## config.mk

```make
export PLATFORM = ihp-sg13g2
export DESIGN_NAME = ac_match_reporter
export DESIGN_NICKNAME = d
export VERILOG_FILES = /design/src/rtl/ac_match_reporter.sv
export SDC_FILE = /design/constraint.sdc
export NUM_CORES = 1
export LEC_CHECK = 0
export BUFFER_PORTS_ARGS = -buffer_cell sg13g2_buf_4
export CAP_MARGIN = 30
export CORE_AREA = 25 25 88 91
export DETAILED_ROUTE_END_ITERATION = 16
export DIE_AREA = 0 0 113 116
export PLACE_DENSITY = 0.46
export SYNTH_ARGS = -nofsm -noshare
export SYNTH_HDL_FRONTEND = slang
export SYNTH_SLANG_ARGS = --single-unit
```

## constraint.sdc

```tcl
create_clock -name CLK -period 2 [get_ports CLK]
set_clock_uncertainty 0.2 [all_clocks]
set_input_delay 0 -clock CLK [delete_from_list [all_inputs] [get_ports CLK]]
set_output_delay 0 -clock CLK [all_outputs]
set_load 0.05 [all_outputs]
```

## src/rtl/ac_match_reporter.sv

```systemverilog
// Aho-Corasick match reporter: maps each automaton state to a pattern mask and
// serialises every set bit into a {id, pos} record in a FWFT FIFO. Optional
// MATCH_STATE output is enabled with `define AC_MATCH_STATE_OUT_EN.
module ac_match_reporter #(
  parameter int STATE_W    = 8,
  parameter int DEPTH      = 32,
  parameter int NPAT       = 8,
  parameter int POS_W      = 16,
  parameter int FIFO_DEPTH = 8,
  // Contents of output_mask_output.txt, flattened: entry 0 in the LSBs.
  parameter logic [DEPTH*NPAT-1:0] TABLE_INIT = '0
) (
  input  logic                     CLK,
  input  logic                     RST,
  input  logic                     EN,
  input  logic [STATE_W-1:0]       STATE_IN,
  input  logic                     STATE_VLD,
  output logic                     STATE_RDY,
  output logic                     MATCH_VLD,
  input  logic                     MATCH_RDY,
  output logic [$clog2(NPAT)-1:0]  MATCH_ID,
  output logic [POS_W-1:0]         MATCH_POS,
`ifdef AC_MATCH_STATE_OUT_EN
  output logic [STATE_W-1:0]       MATCH_STATE,
`endif
  output logic [POS_W-1:0]         MATCH_COUNT,
  output logic                     OVERFLOW,
  output logic                     BUSY
);

  localparam int ID_W  = $clog2(NPAT);
  localparam int AW    = $clog2(FIFO_DEPTH);
  localparam int IDX_W = (DEPTH > 1) ? $clog2(DEPTH) : 1;
  localparam logic [POS_W-1:0] CNT_MAX = '1;
`ifdef AC_MATCH_STATE_OUT_EN
  localparam int REC_W = STATE_W + ID_W + POS_W;
`else
  localparam int REC_W = ID_W + POS_W;
`endif

  typedef enum logic {IDLE, SCAN} fsm_t;

  logic [NPAT-1:0]    rom [DEPTH];
  logic [REC_W-1:0]   fifo_mem [FIFO_DEPTH];

  fsm_t               state_q, state_d;
  logic [NPAT-1:0]    mask_q, mask_d;
  logic [POS_W-1:0]   pos_q, pos_d;
  logic [POS_W-1:0]   poscnt_q, poscnt_d;
  logic [POS_W-1:0]   cnt_q, cnt_d;
  logic               ovf_q, ovf_d;
  logic [AW:0]        wr_q, wr_d, rd_q, rd_d;
`ifdef AC_MATCH_STATE_OUT_EN
  logic [STATE_W-1:0] st_q, st_d;
`endif

  logic               in_range, empty, full, pop, push, accept, last_bit;
  logic [NPAT-1:0]    rom_mask;
  logic [ID_W-1:0]    low_id;
  logic [REC_W-1:0]   push_rec, head_rec;

  for (genvar g = 0; g < DEPTH; g++) begin : g_rom
    assign rom[g] = TABLE_INIT[g*NPAT +: NPAT];
  end

  always_comb begin
    in_range = (32'(STATE_IN) < DEPTH);
    rom_mask = in_range ? rom[STATE_IN[IDX_W-1:0]] : '0;
  end

  // Lowest set bit wins so records leave in ascending pattern-id order.
  always_comb begin
    low_id = '0;
    for (int i = NPAT - 1; i >= 0; i--) begin
      if (mask_q[i]) low_id = ID_W'(i);
    end
  end

  assign empty    = (wr_q == rd_q);
  assign full     = (wr_q[AW-1:0] == rd_q[AW-1:0]) && (wr_q[AW] != rd_q[AW]);
  assign pop      = ~empty & MATCH_RDY;
  assign push     = (state_q == SCAN) & EN & (~full | pop);
  assign accept   = STATE_VLD & STATE_RDY;
  assign last_bit = ((mask_q & (mask_q - 1'b1)) == '0);

`ifdef AC_MATCH_STATE_OUT_EN
  assign push_rec = {st_q, low_id, pos_q};
`else
  assign push_rec = {low_id, pos_q};
`endif
  assign head_rec = fifo_mem[rd_q[AW-1:0]];

  always_comb begin
    state_d  = state_q;
    mask_d   = mask_q;
    pos_d    = pos_q;
    poscnt_d = poscnt_q;
    cnt_d    = cnt_q;
    ovf_d    = ovf_q;
    wr_d     = wr_q;
    rd_d     = rd_q;
`ifdef AC_MATCH_STATE_OUT_EN
    st_d     = st_q;
`endif
    if (accept) begin
      pos_d    = poscnt_q;
      mask_d   = rom_mask;
      poscnt_d = poscnt_q + 1'b1;
      state_d  = (rom_mask != '0) ? SCAN : IDLE;
`ifdef AC_MATCH_STATE_OUT_EN
      st_d     = STATE_IN;
`endif
    end
    if (push) begin
      mask_d = mask_q & (mask_q - 1'b1);
      if (last_bit) state_d = IDLE;
      wr_d = wr_q + 1'b1;
      if (cnt_q != CNT_MAX) cnt_d = cnt_q + 1'b1;
      if (cnt_q == CNT_MAX - 1'b1) ovf_d = 1'b1;
    end
    if (pop) rd_d = rd_q + 1'b1;
  end

  always_ff @(posedge CLK) begin
    if (RST) begin
      state_q  <= IDLE;
      poscnt_q <= '0;
      cnt_q    <= '0;
      ovf_q    <= 1'b0;
      wr_q     <= '0;
      rd_q     <= '0;
    end else begin
      state_q  <= state_d;
      poscnt_q <= poscnt_d;
      cnt_q    <= cnt_d;
      ovf_q    <= ovf_d;
      wr_q     <= wr_d;
      rd_q     <= rd_d;
    end
  end

  // Data path: qualified by the FSM and FIFO pointers, so no reset needed.
  always_ff @(posedge CLK) begin
    mask_q <= mask_d;
    pos_q  <= pos_d;
`ifdef AC_MATCH_STATE_OUT_EN
    st_q   <= st_d;
`endif
    if (push) fifo_mem[wr_q[AW-1:0]] <= push_rec;
  end

  assign STATE_RDY   = EN & (state_q == IDLE);
  assign MATCH_VLD   = ~empty;
  assign MATCH_ID    = empty ? '0 : head_rec[POS_W +: ID_W];
  assign MATCH_POS   = empty ? '0 : head_rec[POS_W-1:0];
`ifdef AC_MATCH_STATE_OUT_EN
  assign MATCH_STATE = empty ? '0 : head_rec[REC_W-1 -: STATE_W];
`endif
  assign MATCH_COUNT = cnt_q;
  assign OVERFLOW    = ovf_q;
  assign BUSY        = (state_q == SCAN) | ~empty;

endmodule

```

# --- Yosys cells after proc, flatten, opt, wreduce, memory -nomap -nowiden ---
# Memories as Yosys holds them, arrays and structs flattened. A register that Yosys moved wholly into a read port is not among the register bits.
# Cells that the tools add are included.
word_totals:
  register_bits: 66
  ram_bits: 152
  mem_bits_ro: 256
  inputBits: 13
  out_inout_bits: 39
  wordCells: 63
  n_memories: 2
classes:
  n_addsub: 5
  magnitude_cmp: 2
  n_eq_ne: 5
  muxes: 23
  bitwise: 12
  n_reduce_logical: 6
mem_list:
  columns: ["name", "depth", "width", "read_ports", "rd_ports_with_merged_regs", "write_ports", "line", "rtl"]
  rows:
  - ["(no name shown)", 32, 8, 1, 0, 0, "68", "rom_mask = in_range ? rom[STATE_IN[IDX_W-1:0]] : '0;"]
  - ["fifo_mem", 8, 19, 1, 1, 1, "44", "logic [REC_W-1:0] fifo_mem [FIFO_DEPTH];"]
op_table:
  columns: ["op", "n"]
  rows:
  - ["8-bit 2-to-1 mux", 5]
  - ["3-bit 2-to-1 mux", 11]
  - ["16-bit by 1-bit adder with 16-bit output, second input constant", 2]
  - ["16-bit == test, second input constant", 1]
  - ["16-bit 2-to-1 mux", 1]
  - ["16-bit != test, second input constant", 1]
  - ["4-bit by 1-bit adder with 4-bit output, second input constant", 2]
  - ["8-bit AND", 1]
  - ["8-bit logical NOT", 1]
  - ["8-bit by 6-bit < comparator with 1-bit output, second input constant", 1]
  - ["8-bit nonzero test", 1]
  - ["8-bit by 1-bit subtractor with 8-bit output, second input constant", 1]
  - ["6-bit greater-or-equal comparator, second input constant", 1]
  - ["1-bit 2-to-1 mux", 6]
  - ["5-bit inverter with 6-bit output", 1]
  - ["1-bit AND", 5]
  - ["4-bit == test", 1]
  - ["2-bit AND reduction", 2]
  - ["3-bit == test", 1]
  - ["1-bit inverter", 3]
  - ["1-bit bitwise OR", 2]
  - ["2-bit nonzero test", 1]
  - ["1-bit logical AND", 1]
  - ["1-bit != test", 1]

# --- Logic depth before layout (Yosys ltp) ---
# Gate-level depths: netlist (run 1).
logic_depth:
  ltp_word: 10
  ltp_mapped: 3
  depth_no_buf: 3

# --- Least setup slack after synthesis (run 1) ---
# OpenSTA, ideal clock, no wires.
synth_timing:
  path_type: "register to output"
  from: "reg rd_q[2]"
  to: "out MATCH_VLD"
  arrival_time_ns: 0.769
  t_required_ns: 1.800
  path_slack_ns: 1.031
  stages_incl_launch_ff: 4
  path_buffers: 1
  path_cell_list: "dfrbpq_1 -> or3_1 -> or2_1 -> buf_1"
synth_between:
  elab_chain_cells: 2
synth_lines:
  columns: ["element", "line", "rtl"]
  rows:
  - ["from (decl)", "52", "logic [AW:0] wr_q, wr_d, rd_q, rd_d;"]
  - ["from (signal assigned)", "138", "rd_q <= rd_d;"]
  - ["4-bit == test", "79", "assign empty = (wr_q == rd_q);"]
  - ["1-bit inverter", "153", "assign MATCH_VLD = ~empty;"]
  - ["to (decl)", "19", "output logic MATCH_VLD,"]
# Every way passes these cells.

# --- Final worst setup path (run 1) ---
layout_timing:
  from: "reg rd_q[1]"
  to: "reg rd_q[0]"
layout_between:
  elab_chain_cells: 3
layout_lines:
  columns: ["element", "line", "rtl"]
  rows:
  - ["4-bit == test", "79", null]
  - ["1-bit inverter", "81", "assign pop = ~empty & MATCH_RDY;"]
  - ["1-bit AND", "81", null]
# Every way passes these cells.
# A chain may end at the register's enable or synchronous reset.

==> summary.txt, run 1 <==
Run status
  – Outcome: finished, final reports clean

Detailed routing
  – Final WL: between 1500 and 2000 um
  – DR DRC count: 0
  – Routed wl Metal3: roughly 840 um
  – Wirelength per Cell: 24.4 um
  – Metal4 WL: 0 um
  – Antenna viol nets, final: 0
  – DR pass1 iterations: 3
  – Metal2 WL: 846 um
  – DR vias/cell: 3.20
  – First DRT Iteration DRCs: 3
  – Vias: ~220

Die
  – Tap cells: 0
  – Die W: 113 um
  – DIE HEIGHT: 116 um
  – # rows: 17
  – Die area: around 13000 sq um
  – Placeable Area: 4010 sq um
  – Initial Utilization: ~16%
  – IO Pins: 52

Setup path
  – Element type at the critical path end: flop
  – CP Launch Point: rd_q[1]
  – Slowest Stage Delay on Critical Path: between 300 and 400 ps
  – Arrival time worst endpoint: roughly 980 ps
  – Critical path cell sequence: or3_1 > nand3b_1 > a21oi_1 > dlygate4sd3_1
  – CP max-delay cell: dlygate4sd3_1
  – CP Data Required Time: 1820 ps
  – CP Class: reg -> reg
  – R2r startpoint: rd_q[1]
  – Worst Reg-to-Reg Cells: 4
  – Worst setup SP type: flop
  – CP Max Fanout: 4
  – R2r endpoint: rd_q[0]
  – R2r setup slk: 840 ps

Logic synthesis
  – Netlist Area Pre-Place: 631 sq um
  – Distinct cells, synth: 14
  – Synth warn: 3
  – Avg Synthesized Cell Area: 10.9 sq um
  – Mapped Cells: 58
  – Seq/Total Area, Yosys: a little under a third
  – Synth Register Bits: 4

Timing
  – Fin. max-slew vios: 0
  – Relative slew margins: 90.8%
  – Final TNS setup: 0 ps
  – Worst Tran Pin Value: 230 ps
  – Min Clock Period, post-route: 1160 ps
  – RSZ-0062 raised after global routing: no
  – WHS: 138 ps
  – Fin. Hold Viols: 0
  – Final setup fails: 0
  – Max-fanout violation count: 0
  – Max Freq: 864 MHz
  – Final period util: between 50% and 60%

Clocking
  – Root buf cell: buf_2
  – TritonCTS buffer count: 3
  – Worst-Skew Late Latency: 140 ps
  – CTS H-Tree Depth: 1
  – Max clock buf depth: 2
  – CTS tree: built
  – CTS resizes: 0
  – Clock-pin slew on the worst setup and hold paths: 30 ps
  – CTS hold repair buffers: 4
  – Setup Fix Bufs, Post-CTS: 0
  – CTS sink cnt: 4

Flow run
  – Total of max-cap violations: 0

Finish
  – Largest register FFs: 4
  – Commonest non-fill, non-tap cell in the layout: tielo
  – Post-layout net count: 84
  – Utilization after layout: 19.5%
  – Top flop regs: rd_q (4)
  – Most frequent cells in the layout: tielo, dlygate4sd3_1, buf_4, dfrbpq_1, tiehi
  – Layout cell share with drive strength beyond 1: between 10% and 20%
  – Antenna Cells: 0
  – Layout area overhead: 23.9%
  – Reg with most FFs: rd_q

Placement
  – RePlAce Congestion: around 0.52
  – Post-DP HPWL: 1470 um
  – PortBufs: 4

Worst hold path
  – Hold WC Path Type: reg -> reg
  – Worst Hold Path EP: rd_q[3]
  – HP Start: rd_q[3]
  – Hold Path Cell Cnt: 2

Power
  – Power per cell area: between 300 and 400 nW/um^2
  – VDD IR max: 0.930 mV
  – Leak: between 0.2 and 0.25 uW

Global route
  – First-pass GRT wire length: 2260 um
  – Initial antenna violation count: 0
  – Grt ovf: 0
  – Vias in the first global route: around 280
  – Pin count of the biggest net entering global routing: 7
  – GR Util All Layers: 1.82%
[report_power, final]
group	switching, uW	total (uW)	internal [uW]
registers	0	108	108
clock network	19.7	49.1	29.2
logic	73.5	78.8	5.30
total	93.2	236	143
[how the worst max path moves through the flow]
stage,cells past startpoint,slack [ps],end
after floorplan,3,1030,MATCH_VLD
after global placement,3,1160,rd_q[3]
after detailed placement,3,1150,rd_q[3]
after CTS,4,840,rd_q[0]
after global routing,4,760,rd_q[0]
final,4,840,rd_q[0]
[critical path: cells and delay by family, from the launching register on]
kind | cells | cell delay (ps)
AOI/OAI and AO/OA | 1 | 70
buffers and inverters | 1 | 370
DFF | 1 | 210
and+or+nand+nor | 2 | 200
[synthesized netlist by cell type]
library cell  count  area share, %
nand3b_1          1            2.0
nor2_1            3            3.4
nand4_1           1            1.7
tiehi             1            1.1
a21oi_1           1            1.4
or2_1             1            1.4
or3_1             1            2.0
nand2_1           1            1.1
nand3_1           1            1.4
tielo             1            1.1
xor2_1            3            6.9
buf_1            38             44
dfrbpq_1          4             31
nand2b_1          1            1.4
[metal layers]
layer	vias up	share of wire [%]	global-route usage (%)
Metal1	126	-	-
Metal2	95	50	4.18
Metal3	0	50	3.16
Metal4	0	0	0
Metal5	-	0	0
[layout make-up]
cell class / instances / area [sq um]
fillers: 304 / 3230
repair buffers: 8 / 123
multi-input cells: 14 / 145
clock buffers: 3 / 27.2
tie cells: 40 / 290
flip-flops and latches: 4 / 196
[per-stage QoR]
stage	instance area (sq um)	instances	worst slack, ps	power [uW]
after CTS	782	69	844	234
after global routing	782	69	765	249
after global placement	689	62	1160	178
final	782	69	843	236
after detailed placement	689	62	1150	178
after floorplan	907	96	1030	191
[kinds of logic after synthesis]
family                    Yosys count  share of synthesized area [%]
buffers and inverters              38                           43.7
and+or+nand+nor                    10                           14.7
DFF                                 4                           31.0
xor gates and xnor gates            3                           6.90
other                               2                           2.30
AOI/OAI and AO/OA                   1                           1.44
(Power assumes the default switching activity.)
==> inputs of run 2 (changes only) <==
PLACE_DENSITY = 0.47   (was 0.46)
clock period = 1 ns   (was 2 ns; I/O delays follow)
==> run 2 against run 1 <==
  * Sequential share of layout area up 0.53 points
  * Critical path depth is 1 higher
  * Critical path type is now in -> reg
  * Worst setup slack got worse by 790 ps
  * Largest power group unchanged
  * Core utilization is 0.41 points lower
  * Global-route usage fell by 0.086 points
  * Die area unchanged
  * Highest routed layer unchanged
==> summary.txt, run 2 (synthesized netlist as in run 1, its figures left out) <==
Setup path
  – Worst Reg-to-Reg Cells: 3
  – Worst setup SP type: primary input
  – Arrival time worst endpoint: 760 ps
  – CP Launch Point: MATCH_RDY
  – CP Data Required Time: 810 ps
  – R2r startpoint: rd_q[0]
  – Element type at the critical path end: flop
  – CP Max Fanout: 5
  – R2r endpoint: rd_q[3]
  – CP Class: in -> reg
  – R2r setup slk: 130 ps

Placement
  – RePlAce Congestion: between 0.5 and 0.6
  – PortBufs: 4
  – Cell count after placement: 62
  – Post-place instance area: 689 sq um

Finish
  – Largest register FFs: 4
  – Utilization after layout: 19.1%
  – Reg with most FFs: rd_q
  – Layout area overhead: 21.3%
  – Layout cell share with drive strength beyond 1: 10.3%
  – Post-layout net count: 83
  – Commonest non-fill, non-tap cell in the layout: tielo
  – Post-route cell area: 766 sq um
  – Top flop regs: rd_q (4)
  – Non-filler cells, final: slightly below 70
  – Most frequent cells in the layout: tielo, buf_4, dfrbpq_1, tiehi
  – Antenna Cells: 0

Detailed routing
  – DR vias/cell: approximately 3.1
  – DR pass1 iterations: 2
  – Antenna viol nets, final: 0
  – DR DRC count: 0
  – First DRT Iteration DRCs: 10
  – Final WL: 1680 um
  – Wirelength per Cell: 24.7 um
  – Vias: 213

Clocking
  – CTS sink cnt: 4
  – CTS tree: built
  – TritonCTS buffer count: 3
  – Clock-pin slew on the worst setup and hold paths: 30 ps
  – Worst-Skew Late Latency: 130 ps
  – Max clock buf depth: 2
  – CTS resizes: 0
  – CTS hold repair buffers: 3
  – Root buf cell: buf_2
  – CTS H-Tree Depth: 1
  – Setup Fix Bufs, Post-CTS: 0

Global route
  – Pin count of the biggest net entering global routing: 7
  – Initial antenna violation count: 0
  – Grt ovf: 0
  – Vias in the first global route: 258
  – First-pass GRT wire length: 2120 um
  – GR Util All Layers: 1.73%

Die
  – # rows: 17
  – Die W: 113 um
  – Placeable Area: 4010 sq um
  – Die area: approximately 13000 sq um
  – Tap cells: 0
  – DIE HEIGHT: 116 um
  – Initial Utilization: 15.7%
  – IO Pins: 52

Timing
  – Max-fanout violation count: 0
  – Max Freq: 1060 MHz
  – Min Clock Period, post-route: around 940 ps
  – Final TNS setup: 0 ps
  – Worst Tran Pin Value: 227 ps
  – RSZ-0062 raised after global routing: no
  – Fin. max-slew vios: 0
  – Final period util: 94.5%
  – Relative slew margins: around 90%
  – Final setup fails: 0
  – Fin. Hold Viols: 0

Power
  – Logic pwr share: between 30% and 40%
  – Design internal power: between 200 and 300 uW
  – P_sw: 186 uW
  – Leak: approximately 0.20 uW
  – Sequential power share: a little under half
  – Power per cell area: slightly above 600 nW/um^2
  – Pwr Total: ~470 uW
  – Net Sw Frac: 39.4%
  – VDD IR max: 4.43 mV
  – Clk pwr share: roughly a fifth

Flow run
  – Total of max-cap violations: 0

Worst hold path
  – Hold WC Path Type: reg -> reg
  – Worst Hold Path EP: rd_q[3]
  – HP Start: rd_q[3]
  – Hold Path Cell Cnt: 2

Run status
  – Outcome: finished, final reports clean
run 2: per-stage QoR:
step | hold WS (ps) | setup WS [ps]
global placement | -200 | 155
detailed placement | -200 | 134
CTS | 141 | 48.3
finish | 134 | 55.3
floorplan | -147 | 31.3
global route | 165 | 9.96
run 2: worst max path at each step:
| stage | depth (start not counted) | slack (ps) | endpoint |
|---|---|---|---|
| after detailed placement | 3 | 130 | rd_q[3] |
| after global routing | 5 | 10 | rd_q[3] |
| after floorplan | 3 | 30 | MATCH_VLD |
| after CTS | 5 | 50 | rd_q[3] |
| after global placement | 3 | 160 | rd_q[3] |
| final | 5 | 60 | rd_q[3] |
run 2: worst max-delay path: stages:
cell and delay [ps]:
dlygate4sd3_1 350, buf_4 100, nand4_1 140, xor2_1 120, nor2_1 50
run 2: power groups by stage:
stage	Clock, uW	Combinational [uW]	Sequential (uW)
after floorplan	0	164	219
after global placement	0	138	219
after detailed placement	0	138	219
after CTS	101	149	216
after global routing	110	166	216
final	97.0	158	217
run 2: per-layer routing:
metal / vias to the layer above / wire length [um] / GRT usage, %
Metal5: - / 0 / 0
Metal4: 0 / 0 / 0
Metal3: 0 / 809 / 2.88
Metal2: 89 / 869 / 4.15
Metal1: 124 / - / -
run 2: area by class of cell:
type / count / area, sq um
Tie cell: 40 / 290
Sequential cell: 4 / 196
Fill cell: 301 / 3240
Clock buffer: 3 / 27.2
Multi-Input combinational cell: 14 / 145
Timing Repair Buffer: 7 / 107
==> inputs of run 3 (changes only) <==
PLACE_DENSITY = 0.52   (was 0.47)
RECOVER_POWER = 50   (was default)
==> run 3 against run 2 <==
  * Final cell count unchanged
  * Hold slack better by 11 ps
  * Via count did not move
  * Combinational power about the same
  * Largest power group unchanged
  * Sequential power barely moved
  * Clock-buffer cell count stayed put
  * Register-to-register slack barely moved
==> summary.txt, run 3 (synthesized netlist as in run 1, its figures left out) <==
Clocking
  – TritonCTS buffer count: 3
  – Root buf cell: buf_2
  – Clock-pin slew on the worst setup and hold paths: 30 ps
  – Max clock buf depth: 2
  – CTS tree: built
  – Worst-Skew Late Latency: 130 ps
  – Setup Fix Bufs, Post-CTS: 0
  – CTS sink cnt: 4
  – CTS resizes: 0
  – CTS H-Tree Depth: 1

Setup path
  – Worst Reg-to-Reg Cells: 3
  – R2r startpoint: rd_q[0]
  – CP Data Required Time: 810 ps
  – R2r setup slk: 120 ps
  – R2r endpoint: rd_q[3]
  – Worst setup SP type: primary input
  – CP Class: in -> reg
  – Arrival time worst endpoint: between 700 and 800 ps
  – CP Max Fanout: 5
  – Element type at the critical path end: flop

Global route
  – First-pass GRT wire length: 2290 um
  – Pin count of the biggest net entering global routing: 7
  – Grt ovf: 0
  – GR Util All Layers: 1.82%
  – Vias in the first global route: 263
  – Initial antenna violation count: 0

Detailed routing
  – First DRT Iteration DRCs: 21
  – DR DRC count: 0
  – Final WL: 1740 um
  – DR vias/cell: 3.13
  – Antenna viol nets, final: 0
  – Vias: 213
  – DR pass1 iterations: 3
  – Wirelength per Cell: 25.6 um

Finish
  – Multi-input logic area: ~150 sq um
  – Most frequent cells in the layout: tielo, buf_4, dfrbpq_1, tiehi
  – Fillers: 297
  – Reg with most FFs: rd_q
  – Layout area overhead: 21.3%
  – Commonest non-fill, non-tap cell in the layout: tielo
  – Top flop regs: rd_q (4)
  – Largest register FFs: 4
  – Post-layout net count: 83
  – Layout cell share with drive strength beyond 1: 10.3%
  – Sequential cell area: ~200 sq um
  – Antenna Cells: 0

Timing
  – Min Clock Period, post-route: around 930 ps
  – Slack of the critical path: just under 70 ps
  – Max Freq: 1070 MHz
  – Worst Tran Pin Value: 234 ps
  – Fin. Hold Viols: 0
  – Relative slew margins: a little over 90%
  – RSZ-0062 raised after global routing: no
  – WHS: 145 ps
  – Final setup fails: 0
  – Final TNS setup: 0 ps
  – Final period util: 93.2%
  – Max-fanout violation count: 0
  – Fin. max-slew vios: 0

Worst hold path
  – Hold Path Cell Cnt: 2
  – Worst Hold Path EP: rd_q[3]
  – HP Start: rd_q[3]
  – Hold WC Path Type: reg -> reg

Placement
  – PortBufs: 4
  – Post-DP HPWL: 1510 um
  – Pre-CTS WS: 139 ps
  – RePlAce Congestion: 0.538

Power
  – Design internal power: 286 uW
  – Logic pwr share: between 30% and 40%
  – Leak: 0.203 uW
  – Power per cell area: 614 nW/um^2
  – P_sw: 184 uW
  – VDD IR max: 2.94 mV
  – Clk pwr share: ~20%
  – Sequential power share: 46.1%
  – Net Sw Frac: 39.2%

Die
  – Die W: 113 um
  – Initial Utilization: 15.7%
  – # rows: 17
  – DIE HEIGHT: 116 um
  – IO Pins: between 50 and 60
  – Die area: about 13000 sq um
  – Tap cells: 0
  – Placeable Area: 4010 sq um

Flow run
  – Total of max-cap violations: 0

Run status
  – Outcome: finished, final reports clean
[run 3: per-layer routing]
layer   GRT usage (%)  vias up  routed length (um)
Metal5              0        -                   0
Metal1              -      125                   -
Metal4              0        0                   0
Metal2           4.64       88                 875
Metal3           2.83        0                 866
[run 3: area by class of cell]
cell class | instances | area share [%]
multi-input cells | 14 | 19.0
repair buffers | 7 | 14.0
flip-flops and latches | 4 | 25.6
tie cells | 40 | 37.9
clock buffers | 3 | 3.55
[run 3: critical path, stage by stage]
cell	delay, ps
dlygate4sd3_1	350
buf_4	100
nand4_1	100
xor2_1	120
nor2_1	70
[run 3: power by group through the flow]
stage / clock, uW / combinational, uW / sequential, uW
6_report: 95.0 / 158 / 217
5_1_grt: 107 / 167 / 216
4_1_cts: 96.3 / 149 / 217
3_5_place_dp: 0 / 138 / 219
3_3_place_gp: 0 / 138 / 219
2_1_floorplan: 0 / 164 / 219
[run 3: timing repair]
action | in CTS | in global routing
endpoints found under the setup margin | 0 | 1
hold buffers | 3 | 0
endpoints found under the hold margin | 5 | 0
[run 3: how the worst max path moves through the flow]
stage | cells after the start | from | slack [ps] | end
after floorplan | 3 | rd_q[2] | 30 | MATCH_VLD
after global placement | 3 | rd_q[0] | 160 | rd_q[3]
after detailed placement | 3 | rd_q[0] | 140 | rd_q[3]
after CTS | 5 | MATCH_RDY | 50 | rd_q[3]
after global routing | 5 | MATCH_RDY | 10 | rd_q[3]
final | 5 | MATCH_RDY | 70 | rd_q[3]
[run 3: metrics by stage]
step	power (uW)	instances	utilization, %	cell area, sq um
3_3_place_gp	356	62	17.2	689
5_1_grt	491	68	19.1	766
6_report	470	68	19.1	766
2_1_floorplan	382	96	-	907
3_5_place_dp	357	62	17.2	689
4_1_cts	462	68	19.1	766
